[config.mk]
export PLATFORM = ihp-sg13g2
export DESIGN_NAME = mem_loader
export DESIGN_NICKNAME = d
export VERILOG_FILES = /design/src/rtl/mem_loader.sv
export SDC_FILE = /design/constraint.sdc
export NUM_CORES = 1
export LEC_CHECK = 0
export ABC_AREA = 1
export BUFFER_PORTS_ARGS = -buffer_cell sg13g2_buf_2
export CORE_MARGIN = 20
export CORE_UTILIZATION = 56
export DETAILED_ROUTE_END_ITERATION = 6
export GPL_TIMING_DRIVEN = 0
export PLACE_DENSITY_LB_ADDON = 0.3
export SKIP_CTS_REPAIR_TIMING = 1
export SYNTH_ARGS = -nofsm -noshare
export SYNTH_HDL_FRONTEND = slang
export SYNTH_SLANG_ARGS = --single-unit
[constraint.sdc]
create_clock -name clk -period 2 [get_ports clk]
set_clock_uncertainty 0.15 [all_clocks]
set_input_delay 0.4 -clock clk [delete_from_list [all_inputs] [get_ports clk]]
set_output_delay 0.4 -clock clk [all_outputs]
set_load 0.05 [all_outputs]
[src/rtl/mem_loader.sv]
`default_nettype none
// ============================================================================
// mem_loader : streams a program into code memory, pads it with 0x00 and
// clears the data tape. Optional macro BF_FILTER_EN.           Rev 1.0
// ============================================================================
module mem_loader #(
  parameter int CODE_BASE  = 0,
  parameter int CODE_DEPTH = 256,
  parameter int DATA_BASE  = 256,
  parameter int DATA_DEPTH = 256,
  parameter int ADDR_W     = 16
) (
  input  logic              clk,
  input  logic              rst,
  input  logic              start,
  input  logic              in_valid,
  input  logic [7:0]        in_data,
  input  logic              in_last,
  output logic              in_ready,
  output logic              writeEnable,
  output logic [ADDR_W-1:0] writeaddr,
  output logic [7:0]        writeData,
  output logic              busy,
  output logic              done,
  output logic [ADDR_W-1:0] code_len,
  output logic              overflow
);

  localparam int IDX_W = ADDR_W + 1;
  localparam logic [IDX_W-1:0]  C_CODE_END  = IDX_W'(CODE_DEPTH);
  localparam logic [IDX_W-1:0]  C_CODE_LAST = IDX_W'(CODE_DEPTH - 1);
  localparam logic [IDX_W-1:0]  C_DATA_LAST = IDX_W'(DATA_DEPTH - 1);
  localparam logic [ADDR_W-1:0] C_CODE_ADDR = ADDR_W'(CODE_BASE);
  localparam logic [ADDR_W-1:0] C_DATA_ADDR = ADDR_W'(DATA_BASE);

  typedef enum logic [2:0] {
    S_IDLE   = 3'd0,
    S_CLEAR  = 3'd1,
    S_LOAD   = 3'd2,
    S_PAD    = 3'd3,
    S_FINISH = 3'd4
  } state_t;

  state_t            state_q, state_d;
  logic [IDX_W-1:0]  idx_q, idx_d;
  logic              we_q, we_d;
  logic [ADDR_W-1:0] waddr_q, waddr_d;
  logic [7:0]        wdata_q, wdata_d;
  logic [ADDR_W-1:0] code_len_q, code_len_d;
  logic              ovf_q, ovf_d;
  logic              busy_q, busy_d;
  logic              done_q, done_d;

  logic              keep;
  logic              room;
  logic [IDX_W-1:0]  idx_after;

  always_comb begin
`ifdef BF_FILTER_EN
    case (in_data)
      8'h2B, 8'h2D, 8'h3C, 8'h3E, 8'h5B, 8'h5D, 8'h2E, 8'h2C: keep = 1'b1;
      default:                                                 keep = 1'b0;
    endcase
`else
    keep = 1'b1;
`endif
  end

  assign room      = (idx_q < C_CODE_END);
  assign idx_after = (keep && room) ? idx_q + 1'b1 : idx_q;
  assign in_ready  = (state_q == S_LOAD);

  always_comb begin
    state_d    = state_q;
    idx_d      = idx_q;
    we_d       = 1'b0;
    waddr_d    = waddr_q;
    wdata_d    = wdata_q;
    code_len_d = code_len_q;
    ovf_d      = ovf_q;

    case (state_q)
      S_IDLE: begin
        if (start) begin
          state_d    = S_CLEAR;
          idx_d      = '0;
          code_len_d = '0;
          ovf_d      = 1'b0;
        end
      end
      S_CLEAR: begin
        we_d    = 1'b1;
        waddr_d = C_DATA_ADDR + idx_q[ADDR_W-1:0];
        wdata_d = 8'h00;
        if (idx_q == C_DATA_LAST) begin
          idx_d   = '0;
          state_d = S_LOAD;
        end else begin
          idx_d = idx_q + 1'b1;
        end
      end
      S_LOAD: begin
        if (in_valid) begin
          if (keep && room) begin
            we_d       = 1'b1;
            waddr_d    = C_CODE_ADDR + idx_q[ADDR_W-1:0];
            wdata_d    = in_data;
            code_len_d = code_len_q + 1'b1;
          end else if (keep) begin
            // Full code region: the rest of the stream is drained unwritten.
            ovf_d = 1'b1;
          end
          idx_d = idx_after;
          if (in_last) begin
            state_d = (idx_after < C_CODE_END) ? S_PAD : S_FINISH;
          end
        end
      end
      S_PAD: begin
        we_d    = 1'b1;
        waddr_d = C_CODE_ADDR + idx_q[ADDR_W-1:0];
        wdata_d = 8'h00;
        idx_d   = idx_q + 1'b1;
        if (idx_q == C_CODE_LAST) begin
          state_d = S_FINISH;
        end
      end
      S_FINISH: begin
        state_d = S_IDLE;
      end
      default: begin
        state_d = S_IDLE;
      end
    endcase

    busy_d = (state_d != S_IDLE);
    done_d = (state_d == S_FINISH);
  end

  always_ff @(posedge clk) begin
    if (rst) begin
      state_q    <= S_IDLE;
      idx_q      <= '0;
      we_q       <= 1'b0;
      waddr_q    <= '0;
      wdata_q    <= 8'h00;
      code_len_q <= '0;
      ovf_q      <= 1'b0;
      busy_q     <= 1'b0;
      done_q     <= 1'b0;
    end else begin
      state_q    <= state_d;
      idx_q      <= idx_d;
      we_q       <= we_d;
      waddr_q    <= waddr_d;
      wdata_q    <= wdata_d;
      code_len_q <= code_len_d;
      ovf_q      <= ovf_d;
      busy_q     <= busy_d;
      done_q     <= done_d;
    end
  end

  assign writeEnable = we_q;
  assign writeaddr   = waddr_q;
  assign writeData   = wdata_q;
  assign code_len    = code_len_q;
  assign overflow    = ovf_q;
  assign busy        = busy_q;
  assign done        = done_q;

endmodule
`default_nettype wire
Word level (Yosys, flattened, before mapping)
Index checks and enable logic that the tools add are counted.
{"block": "word_totals", "wordCells": 64, "reg_bits": 64}
{"block": "classes", "add_sub_neg": 3, "n_reduce_logical": 12, "n_mux": 29, "eq_ne": 9, "order_cmp": 2}
{"op": "two-way mux 16 bit", "n": 5}
{"op": "two-way mux 17 bit", "n": 4}
{"op": "case mux 17 bit (4 select lines)", "n": 1}
{"op": "case mux 16 bit (3 select lines)", "n": 1}
{"op": "< comparator 17 x 9 -> 1 bit (second input constant)", "n": 2}
{"op": "case mux 16 bit (2 select lines)", "n": 1}
{"op": "two-way mux 3 bit", "n": 6}
{"op": "adder 17 x 1 -> 17 bit (second input constant)", "n": 1}
{"op": "equality test 17 x 8 -> 1 bit (second input constant)", "n": 1}
{"op": "adder 16 x 1 -> 16 bit (second input constant)", "n": 1}
{"op": "adder 9 x 16 -> 16 bit (first input constant)", "n": 1}
{"op": "two-way mux 8 bit", "n": 2}
{"op": "case mux 8 bit (2 select lines)", "n": 1}
{"op": "case mux 3 bit (4 select lines)", "n": 1}
{"op": "AND reduction 3 bit", "n": 3}
{"op": "AND reduction 4 bit", "n": 2}
{"op": "equality test 3 x 2 -> 1 bit (second input constant)", "n": 2}
{"op": "inequality test 2 bit (second input constant)", "n": 3}
{"op": "nonzero test 3 bit", "n": 2}
{"op": "two-way mux 1 bit", "n": 5}
{"op": "case mux 1 bit (2 select lines)", "n": 2}
{"op": "nonzero test 2 bit", "n": 2}
{"op": "nonzero test 4 bit", "n": 1}
{"op": "equality test 3 x 1 -> 1 bit (second input constant)", "n": 1}
{"op": "other kinds (4)", "n": 4}

Depth between registers and ports, before layout
Gate-level depths: netlist of run 1.
{"block": "depth", "word_depth": 8, "ltp_mapped": 15, "ltp_nobuf": 15}

Worst setup path before layout of run 1
Ideal clock, no wire load.
{"block": "synth_path", "path_kind": "register to register", "from": "reg, netlist name done", "to": "reg code_len_q[4] (netlist: code_len[4])", "t_required_ns": 1.720, "period_less_slack_ns": 1.661, "setup_time_ns": 0.130, "arrival_time_ns": 1.381, "path_buffers": 0, "path_stages_with_launch": 14, "setup_slack_ns": 0.339, "cell_sequence": "dfrbpq_1 -> nor2_2 -> inv_1 -> nor2_2 -> inv_4 -> o21ai_1 -> inv_1 -> nand2_2 -> nor2_2 -> inv_1 -> nor2_1 -> and2_1 -> nor2_1 -> nor3_1"}
{"element": "to (signal assigned)", "line_no": "157", "source": "code_len_q <= code_len_d;"}
{"element": "to (decl)", "line_no": "49", "source": "logic [ADDR_W-1:0] code_len_q, code_len_d;"}

Worst setup path after layout of run 1
{"block": "layout_path", "from": "reg idx_q[0]", "to": "reg idx_q[14]"}
{"block": "layout_between", "elab_chain_cells": 4}
{"element": "from (decl)", "line_no": "45", "source": "logic [IDX_W-1:0] idx_q, idx_d;"}
{"element": "from (signal assigned)", "line_no": "153", "source": "idx_q <= idx_d;"}
{"element": "adder 17 x 1 -> 17 bit / < comparator 17 x 9 -> 1 bit (equally long branches)"}
{"element": "two-way mux 17 bit", "line_no": "70", "source": "assign idx_after = (keep && room) ? idx_q + 1'b1 : idx_q;"}
{"element": "two-way mux 17 bit", "line_no": "103", "source": "if (in_valid) begin"}
{"element": "case mux 17 bit (4 select lines) (*)", "line_no": "82", "source": "case (state_q)"}
Mark *: on every way between the ends. The rest lies on a longest branch, timed or not. The select of a mux whose other input is x is not followed.
A chain may end at the register's enable or synchronous reset.

==> results.json, run 1 <==
{
  "utilization": 0.753,
  "slew_headroom": 0.852,
  "crit_slowest_cell": "dfrbpq_1",
  "nWellTaps": 0,
  "tightest_slew_ns": 0.370,
  "p_leak_nw": 193,
  "antenna_found_initial": 0,
  "ys_seq_elements": 63,
  "cap_violations": 0,
  "worstReg2RegEnd": "idx_q[14]$_SDFFE_PP0P_",
  "synth_top_area_frac": 0.534,
  "hp-start": "rst",
  "grt_max_degree": 17,
  "final_nets": 565,
  "cp-end-kind": "register",
  "wl_mm": 11.5,
  "placed_cells": 511,
  "rows": 26,
  "critPathMaxFanout": 4,
  "die_h_um": 142,
  "h-tree-depth": 4,
  "vias": 2979,
  "hpwl_mm": 8.82,
  "path_common_cell": "nand2_2",
  "grt_pass1_vias": 2838,
  "overflow": 0,
  "post-route-drc-count": 0,
  "port_buffers": 56,
  "cts_root_buf": "buf_4",
  "drv_fanout": 1,
  "period_share": 0.991,
  "required_ns": 2.05,
  "irDropWorstVdd_uv": 5360,
  "synth_common_cells": "dfrbpq_1 (63), a21oi_1 (44), inv_1 (44)",
  "slew_viol_final": 0,
  "setup_viol": 0,
  "r2r_cells": 14,
  "arrival_ns": 2.03,
  "place_congestion": 0.491,
  "r2r_start": "idx_q[0]$_SDFFE_PP0P_",
  "yosys_warnings": 1,
  "pin_count": 58,
  "max_stage_delay_ns": 0.21,
  "holdPathEnd": "writeaddr[8]$_SDFFE_PP0P_",
  "path_cells": "nand2_2 > nor2_2 > nand2_2 > nor2_2 > nand2_2 > nor2_2 > nand2_2 > nor2_2 > nand2_2 > nor3_2 > nand2_2 > nor3_2 > nor2_1 > nor3_2",
  "path_buf_inv": 0,
  "drive_above_1_share": 0.221,
  "ff2ff_setup_slack_ns": 0.02,
  "p_total_mw": 2.97,
  "start_kind": "register",
  "synth_top_area_cell": "dfrbpq_1",
  "hold_viol_final": 0,
  "yosysSeqAreaShare": 0.534,
  "synth_flop_cell": "dfrbpq_1",
  "synth.top_cells.by_area": "dfrbpq_1 (53%), a21oi_1 (6.9%), o21ai_1 (6.0%)",
  "drt_pass1_iterations": 4,
  "p_per_area_mw_per_mm2": 396,
  "hold_class": "in -> reg",
  "synth_cell_types": 28,
  "clockBufferDepth": 2,
  "cp_top_family": "simple AND/OR/NAND/NOR gates",
  "clk_pin_slew_worst_paths_ns": 0.03,
  "yosys.cell_count.top_type": "dfrbpq_1",
  "regArea_mm2": 0.00309,
  "cts_sinks": 63,
  "rsz0062_at_grt": "true",
  "die-area_mm2": 0.0201,
  "status": "finished with violations",
  "die_w_um": 142,
  "insertedDiodeCount": 0,
  "n_fill_cell": 457,
  "grt_pass1_wl_mm": 16.9,
  "critPathKind": "reg -> reg",
  "avgRoutedWirePerCell_um": 20.9,
  "hold_depth": 2,
  "hold_slack_ns": 0.0777,
  "drt_first_iter_violations": 168,
  "postRouteAntennaNets": 0,
  "insertion_delay_ns": 0.33,
  "viasPerCell": 5.41,
  "synth_area_mm2": 0.00578,
  "cts_buffers": 17,
  "final_cells": 551,
  "cts_tree": "built",
  "syn_area_per_cell_um2": 15.3,
  "fmax_mhz": 504,
  "synthCells": 378,
  "multi_input_area_mm2": 0.00232,
  "area_growth_pct": 29.6,
  "fin_crit_ns": 1.98,
  "core-area_mm2": 0.00995,
  "violations": "max-fanout violations",
  "grt_use_total": 0.0762,
  "start_util": 0.581
}
kinds of logic after synthesis:
group           count (synthesis)  synth area share
simple gates                  157             0.237
buf+inv                        61            0.0678
xor+xnor                        5            0.0126
other cells                     1           0.00126
flops                          63             0.534
compound gates                 91             0.147
state kept, by name, indices dropped and copies added (netlist names):
signal	flops
writeaddr	16
done	1
overflow	1
writeEnable	1
busy	1
idx_q	17
state_q	2
code_len	16
writeData	8
metrics by stage:
step / worst slack, ns / TNS, ns / cell area [um^2]
after floorplan: 0.339 / 0 / 6230
after global placement: 0.130 / 0 / 6740
after detailed placement: -0.415 / -9.95 / 6850
after CTS: -0.432 / -10.31 / 7240
after global routing: -0.114 / -0.420 / 7490
final: 0.0175 / 0 / 7490
how the worst max path moves through the flow:
stage                     startpoint  slack (ns)  depth (start not counted)                         to
2_1_floorplan        done$_SDFF_PP0_        0.34                         13   code_len[4]$_SDFFE_PP0P_
3_3_place_gp   state_q[1]$_SDFF_PP0_        0.13                         13  writeData[5]$_SDFFE_PP0P_
3_5_place_dp   state_q[1]$_SDFF_PP0_       -0.41                         16  writeData[5]$_SDFFE_PP0P_
4_1_cts        state_q[1]$_SDFF_PP0_       -0.43                         16  writeData[5]$_SDFFE_PP0P_
5_1_grt        idx_q[0]$_SDFFE_PP0P_       -0.11                         14     idx_q[14]$_SDFFE_PP0P_
6_report       idx_q[0]$_SDFFE_PP0P_        0.02                         14     idx_q[14]$_SDFFE_PP0P_
cell usage in the layout, fill, tap and decap left out:
cell	Yosys	routed
inv_2	3	5
nor2_1	41	39
a21oi_1	44	44
nand4_1	3	3
buf_8	0	18
nand3_1	19	19
a22oi_1	6	6
nor3_2	3	4
and3_1	4	4
tiehi	1	63
nand2b_1	3	3
xnor2_1	4	4
and2_1	3	3
a21o_1	1	1
nand2_2	9	11
inv_4	2	2
buf_2	4	62
nor3_1	23	22
nor4_2	1	1
nor2b_1	5	5
dfrbpq_2	0	3
buf_4	2	6
dfrbpq_1	63	60
xor2_1	1	1
nand2_1	35	33
a221oi_1	2	2
o21ai_1	38	38
buf_1	6	36
inv_1	44	43
nor2_2	8	10
report_power, final:
group / internal [mW] / total, mW / switching (mW)
Clock: 0.603 / 0.942 / 0.339
Combinational: 0.0780 / 0.254 / 0.176
Sequential: 1.76 / 1.77 / 0.0145
worst reg2reg max path: stages, from the launching register on:
cell and delay, ns:
dfrbpq_1 0.21, nand2_2 0.08, nor2_2 0.10, nand2_2 0.09
nor2_2 0.11, nand2_2 0.08, nor2_2 0.10, nand2_2 0.10
nor2_2 0.11, nand2_2 0.10, nor3_2 0.19, nand2_2 0.11
nor3_2 0.16, nor2_1 0.08, nor3_2 0.09
metal layers:
| layer | up-vias | track usage | wire length [um] |
|---|---|---|---|
| Metal2 | 1303 | 0.204 | 6410 |
| Metal4 | 0 | 0 | 446 |
| Metal5 | - | 0 | 0 |
| Metal3 | 80 | 0.112 | 4670 |
| Metal1 | 1596 | - | - |
layout make-up:
type,instances,area share
Clock inverter,1,0.000726
Tie cell,63,0.0610
Timing Repair Buffer,93,0.111
Inverter,49,0.0383
Sequential cell,63,0.413
Multi-Input combinational cell,253,0.309
Buffer,12,0.0145
Clock buffer,17,0.0523
Power figures use the tool's default switching activity.
==> run 2: changes to the inputs <==
Settings changed: CELL_PAD_IN_SITES_DETAIL_PLACEMENT set to 1, CELL_PAD_IN_SITES_GLOBAL_PLACEMENT set to 1, CORE_UTILIZATION 56 to 44, TNS_END_PERCENT set to 20.
==> results.json, run 2 (synthesis gave the netlist of run 1 again) <==
{
  "status": "finished with violations",
  "violations": "max-fanout violations",
  "holdPathEnd": "writeaddr[8]$_SDFFE_PP0P_",
  "worstReg2RegEnd": "idx_q[16]$_SDFFE_PP0P_",
  "design_area_mm2": 0.00753,
  "final_common_cell": "tiehi",
  "place_congestion": 0.493,
  "most-common-layout-cells": "tiehi (63), buf_2 (62), dfrbpq_1 (61), a21oi_1 (43), inv_1 (42)",
  "period_share": 0.958,
  "ff2ff_setup_slack_ns": 0.08,
  "clk_pin_slew_worst_paths_ns": 0.03,
  "insertedDiodeCount": 0,
  "vias": 3054,
  "tns_ns": 0,
  "port_buffers": 56,
  "setup_viol": 0,
  "p_clk_frac": 0.319,
  "hp-start": "rst",
  "pin_count": 58,
  "die-area_mm2": 0.0239,
  "p_leak_nw": 283,
  "required_ns": 2.06,
  "die_h_um": 155,
  "cap_violations": 0,
  "final_nets": 568,
  "post-route-drc-count": 0,
  "p_per_area_mw_per_mm2": 397,
  "hold_depth": 2,
  "die_w_um": 155,
  "r2r_start": "idx_q[0]$_SDFFE_PP0P_",
  "dpl_cell_area_mm2": 0.00685,
  "max_stage_delay_ns": 0.20,
  "cts_tree": "built",
  "wl_mm": 13.2,
  "core-area_mm2": 0.0125,
  "slew_viol_final": 0,
  "nWellTaps": 0,
  "cts_buffers": 17,
  "setup_slack_ns": 0.0840,
  "cp-end-kind": "register",
  "irDropWorstVdd_uv": 5350,
  "rsz0062_at_grt": "true",
  "insertion_delay_ns": 0.33,
  "regMostFlops": "idx_q",
  "drive_above_1_share": 0.222,
  "cts_sinks": 63,
  "hold_viol_final": 0,
  "hold_slack_ns": 0.0782,
  "comb_power_share": 0.089,
  "fmax_mhz": 522,
  "dp_slack_ns": -0.465,
  "largest_reg_flops": 17,
  "critPathKind": "reg -> reg",
  "grt_pass1_wl_mm": 20.0,
  "tightest_slew_ns": 0.269,
  "p_sw_mw": 0.549,
  "grt_max_degree": 17,
  "path_common_cell": "nand2_2",
  "n_fill_cell": 910,
  "drt_first_iter_violations": 173,
  "arrival_ns": 1.97,
  "r2r_cells": 14,
  "hold_class": "in -> reg",
  "drv_fanout": 1,
  "rows": 29,
  "start_kind": "register",
  "p_int_mw": 2.44,
  "overflow": 0,
  "cts_root_buf": "buf_4",
  "switching_share": 0.183,
  "viasPerCell": 5.51,
  "clockBufferDepth": 2,
  "hpwl_mm": 9.92,
  "avgRoutedWirePerCell_um": 23.9,
  "postRouteAntennaNets": 0,
  "grt_use_total": 0.0746,
  "area_growth_pct": 30.3,
  "fin_crit_ns": 1.92,
  "crit_slowest_cell": "dfrbpq_1",
  "grt_pass1_vias": 3138,
  "critPathMaxFanout": 4,
  "path_cells": "nand2_2 > nor2_2 > nand2_2 > nor2_2 > nand2_2 > nor2_2 > nand2_2 > nor2_2 > nand2_2 > nor3_2 > nand2_2 > nor3_2 > a21oi_2 > nor2_1",
  "drt_pass1_iterations": 4,
  "p_seq_frac": 0.592,
  "h-tree-depth": 4,
  "slew_headroom": 0.893,
  "antenna_found_initial": 0,
  "start_util": 0.462
}
[run 2: cell types whose count changed in the layout (fill, tap and decap cells not counted), sizes merged]
cell and change:
buf +3
[run 2: worst max-delay path: cells and delay by family (launching register included)]
family / cells / cell delay, ns
and+or+nand+nor: 13 / 1.35
AOI/OAI and AO/OA: 1 / 0.09
DFF: 1 / 0.20
[run 2: layout make-up]
type                            count  area, um^2  share of cell area
Sequential cell                    63        3090               0.410
Multi-Input combinational cell    253        2320               0.308
Timing Repair Buffer               96         873               0.116
Tie cell                           63         457              0.0607
Clock buffer                       17         392              0.0520
Inverter                           49         288              0.0383
Buffer                             12         109              0.0145
Clock inverter                      1        5.44            0.000723
[run 2: worst max-delay path by stage]
| stage | start | to | slack (ns) |
|---|---|---|---|
| floorplan | done$_SDFF_PP0_ | code_len[4]$_SDFFE_PP0P_ | 0.34 |
| global placement | start | code_len[5]$_SDFFE_PP0P_ | 0.08 |
| detailed placement | state_q[1]$_SDFF_PP0_ | writeaddr[4]$_SDFFE_PP0P_ | -0.46 |
| CTS | state_q[1]$_SDFF_PP0_ | writeData[7]$_SDFFE_PP0P_ | -0.54 |
| global route | idx_q[1]$_SDFFE_PP0P_ | idx_q[16]$_SDFFE_PP0P_ | -0.07 |
| finish | idx_q[0]$_SDFFE_PP0P_ | idx_q[16]$_SDFFE_PP0P_ | 0.08 |
[run 2: metrics by stage]
step           power, mW  std cells   util
3_3_place_gp        2.01        496  0.538
3_5_place_dp        2.03        511  0.547
2_1_floorplan       1.94        440      -
5_1_grt             3.09        554  0.602
4_1_cts             2.99        529  0.579
6_report            2.99        554  0.602
[run 2: metal layers]
metal / up-vias / global-route usage / wire length (um) / part of all wire
Metal1: 1606 / - / - / -
Metal2: 1374 / 0.199 / 7550 / 0.57
Metal3: 72 / 0.109 / 5170 / 0.39
Metal4: 2 / 0.00251 / 506 / 0.038
Metal5: - / 0 / 14 / 0.0011
[run 2: power groups by stage]
stage                     Clock (mW)  Combinational [mW]  Sequential, mW
after detailed placement           0               0.244            1.79
after global routing            1.03               0.292            1.77
after CTS                      0.974               0.244            1.77
after floorplan                    0               0.106            1.84
after global placement             0               0.226            1.79
final                          0.954               0.266            1.77
==> run 3: changes to the inputs <==
Settings changed: CELL_PAD_IN_SITES_DETAIL_PLACEMENT 1 to 0, MAX_ROUTING_LAYER set to Metal4.
Clock period 2 ns to 1.93 ns, I/O delays scaled along.
==> results.json, run 3 (synthesis gave the netlist of run 1 again) <==
{
  "cp-end-kind": "register",
  "cts_buffers": 17,
  "period_share": 0.974,
  "insertedDiodeCount": 0,
  "hpwl_mm": 8.79,
  "required_ns": 1.98,
  "critPathMaxFanout": 4,
  "slew_headroom": 0.838,
  "avgRoutedWirePerCell_um": 20.7,
  "die_h_um": 155,
  "setup_viol": 0,
  "n_fill_cell": 711,
  "start_util": 0.462,
  "place_congestion": 0.607,
  "setup_slack_ns": 0.0510,
  "clk_pin_slew_worst_paths_ns": 0.03,
  "max_stage_delay_ns": 0.20,
  "path_common_cell": "nand2_2",
  "rows": 29,
  "path_buf_inv": 0,
  "port_buffers": 56,
  "drt_first_iter_violations": 149,
  "slew_viol_final": 0,
  "cts_tree": "built",
  "antenna_found_initial": 0,
  "dpl_cell_area_mm2": 0.00685,
  "core-area_mm2": 0.0125,
  "wl_mm": 11.4,
  "cts_root_buf": "buf_4",
  "rsz0062_at_grt": "true",
  "nWellTaps": 0,
  "crit_slowest_cell": "dfrbpq_1",
  "die-area_mm2": 0.0239,
  "p_per_area_mw_per_mm2": 411,
  "area_growth_pct": 29.9,
  "dr_wl_metal3_mm": 5.04,
  "grt_pass1_wl_mm": 17.8,
  "dp_slack_ns": -0.471,
  "fin_crit_ns": 1.88,
  "drt_pass1_iterations": 4,
  "path_cells": "nand2_2 > nor2_2 > nand2_2 > nor2_2 > nand2_2 > nor2_2 > nand2_2 > nor2_2 > nand2_2 > nor3_2 > nand2_2 > nor3_2 > nor2_1 > nor3_2",
  "postRouteAntennaNets": 0,
  "final_nets": 566,
  "hold_class": "in -> reg",
  "drive_above_1_share": 0.221,
  "violations": "max-fanout violations",
  "clockBufferDepth": 2,
  "cp_top_family": "simple AND/OR/NAND/NOR gates",
  "vias": 2963,
  "wl_metal4_um": 251,
  "post-route-drc-count": 0,
  "grt_max_degree": 17,
  "cts_sinks": 63,
  "h-tree-depth": 4,
  "insertion_delay_ns": 0.33,
  "final_common_cell": "tiehi",
  "grt_pass1_vias": 2945,
  "irDropWorstVdd_uv": 7630,
  "p_total_mw": 3.08,
  "pin_count": 58,
  "status": "finished with violations",
  "largest_reg_flops": 17,
  "fmax_mhz": 532,
  "regMostFlops": "idx_q",
  "drv_fanout": 1,
  "wl_metal2_mm": 6.13,
  "viasPerCell": 5.37,
  "cap_violations": 0,
  "grt_use_total": 0.0908,
  "die_w_um": 155,
  "p_leak_nw": 344,
  "overflow": 0,
  "most-common-layout-cells": "tiehi (63), buf_2 (62), dfrbpq_1 (60), inv_1 (44), a21oi_1 (43)",
  "arrival_ns": 1.93,
  "tightest_slew_ns": 0.407,
  "utilization": 0.600,
  "critPathKind": "reg -> reg",
  "design_area_mm2": 0.00751,
  "hold_viol_final": 0,
  "start_kind": "register"
}
run 3: cell types whose count changed in the layout (fill, tap and decap cells not counted), sizes merged:
cell,change
buf,-2
run 3: through the flow:
stage	hold slack (ns)	instances	TNS, ns
after CTS	0.0535	529	-12.90
after global placement	0.125	496	0
after global routing	0.0313	552	-0.295
final	0.0679	552	0
after detailed placement	0.128	511	-12.15
after floorplan	0.123	440	0
run 3: area by class of cell:
class | count | area [um^2] | area share
Clock buffer | 17 | 392 | 0.0522
Buffer | 12 | 109 | 0.0145
Tie cell | 63 | 457 | 0.0609
Timing Repair Buffer | 94 | 849 | 0.113
Clock inverter | 1 | 5.44 | 0.000725
Inverter | 49 | 285 | 0.0379
Multi-Input combinational cell | 253 | 2320 | 0.309
Sequential cell | 63 | 3090 | 0.412
run 3: worst paths after layout:
kind,start,endpoint,slack (ns),depth (start not counted)
worst min register to register,writeaddr[3]$_SDFFE_PP0P_,writeaddr[3]$_SDFFE_PP0P_,0.13,2
worst min-delay path,rst,writeaddr[8]$_SDFFE_PP0P_,0.07,2
worst max register to register,idx_q[0]$_SDFFE_PP0P_,idx_q[14]$_SDFFE_PP0P_,0.05,14
worst max-delay path,idx_q[0]$_SDFFE_PP0P_,idx_q[14]$_SDFFE_PP0P_,0.05,14
run 3: report_power, final:
part           internal, mW  total [mW]  switching [mW]
registers              1.82        1.83          0.0149
logic                0.0828       0.266           0.183
clock network         0.624       0.984           0.359
run 3: worst reg2reg max path, delay by kind of cell, from the launching register on:
family | cells | stage delay, ns
DFF | 1 | 0.20
and+or+nand+nor | 14 | 1.41
run 3: per-layer routing:
metal | part of all wire | vias up | GRT usage
Metal1 | - | 1592 | -
Metal2 | 0.54 | 1322 | 0.160
Metal3 | 0.44 | 49 | 0.107
Metal4 | 0.022 | 0 | 0
Metal5 | 0 | - | -
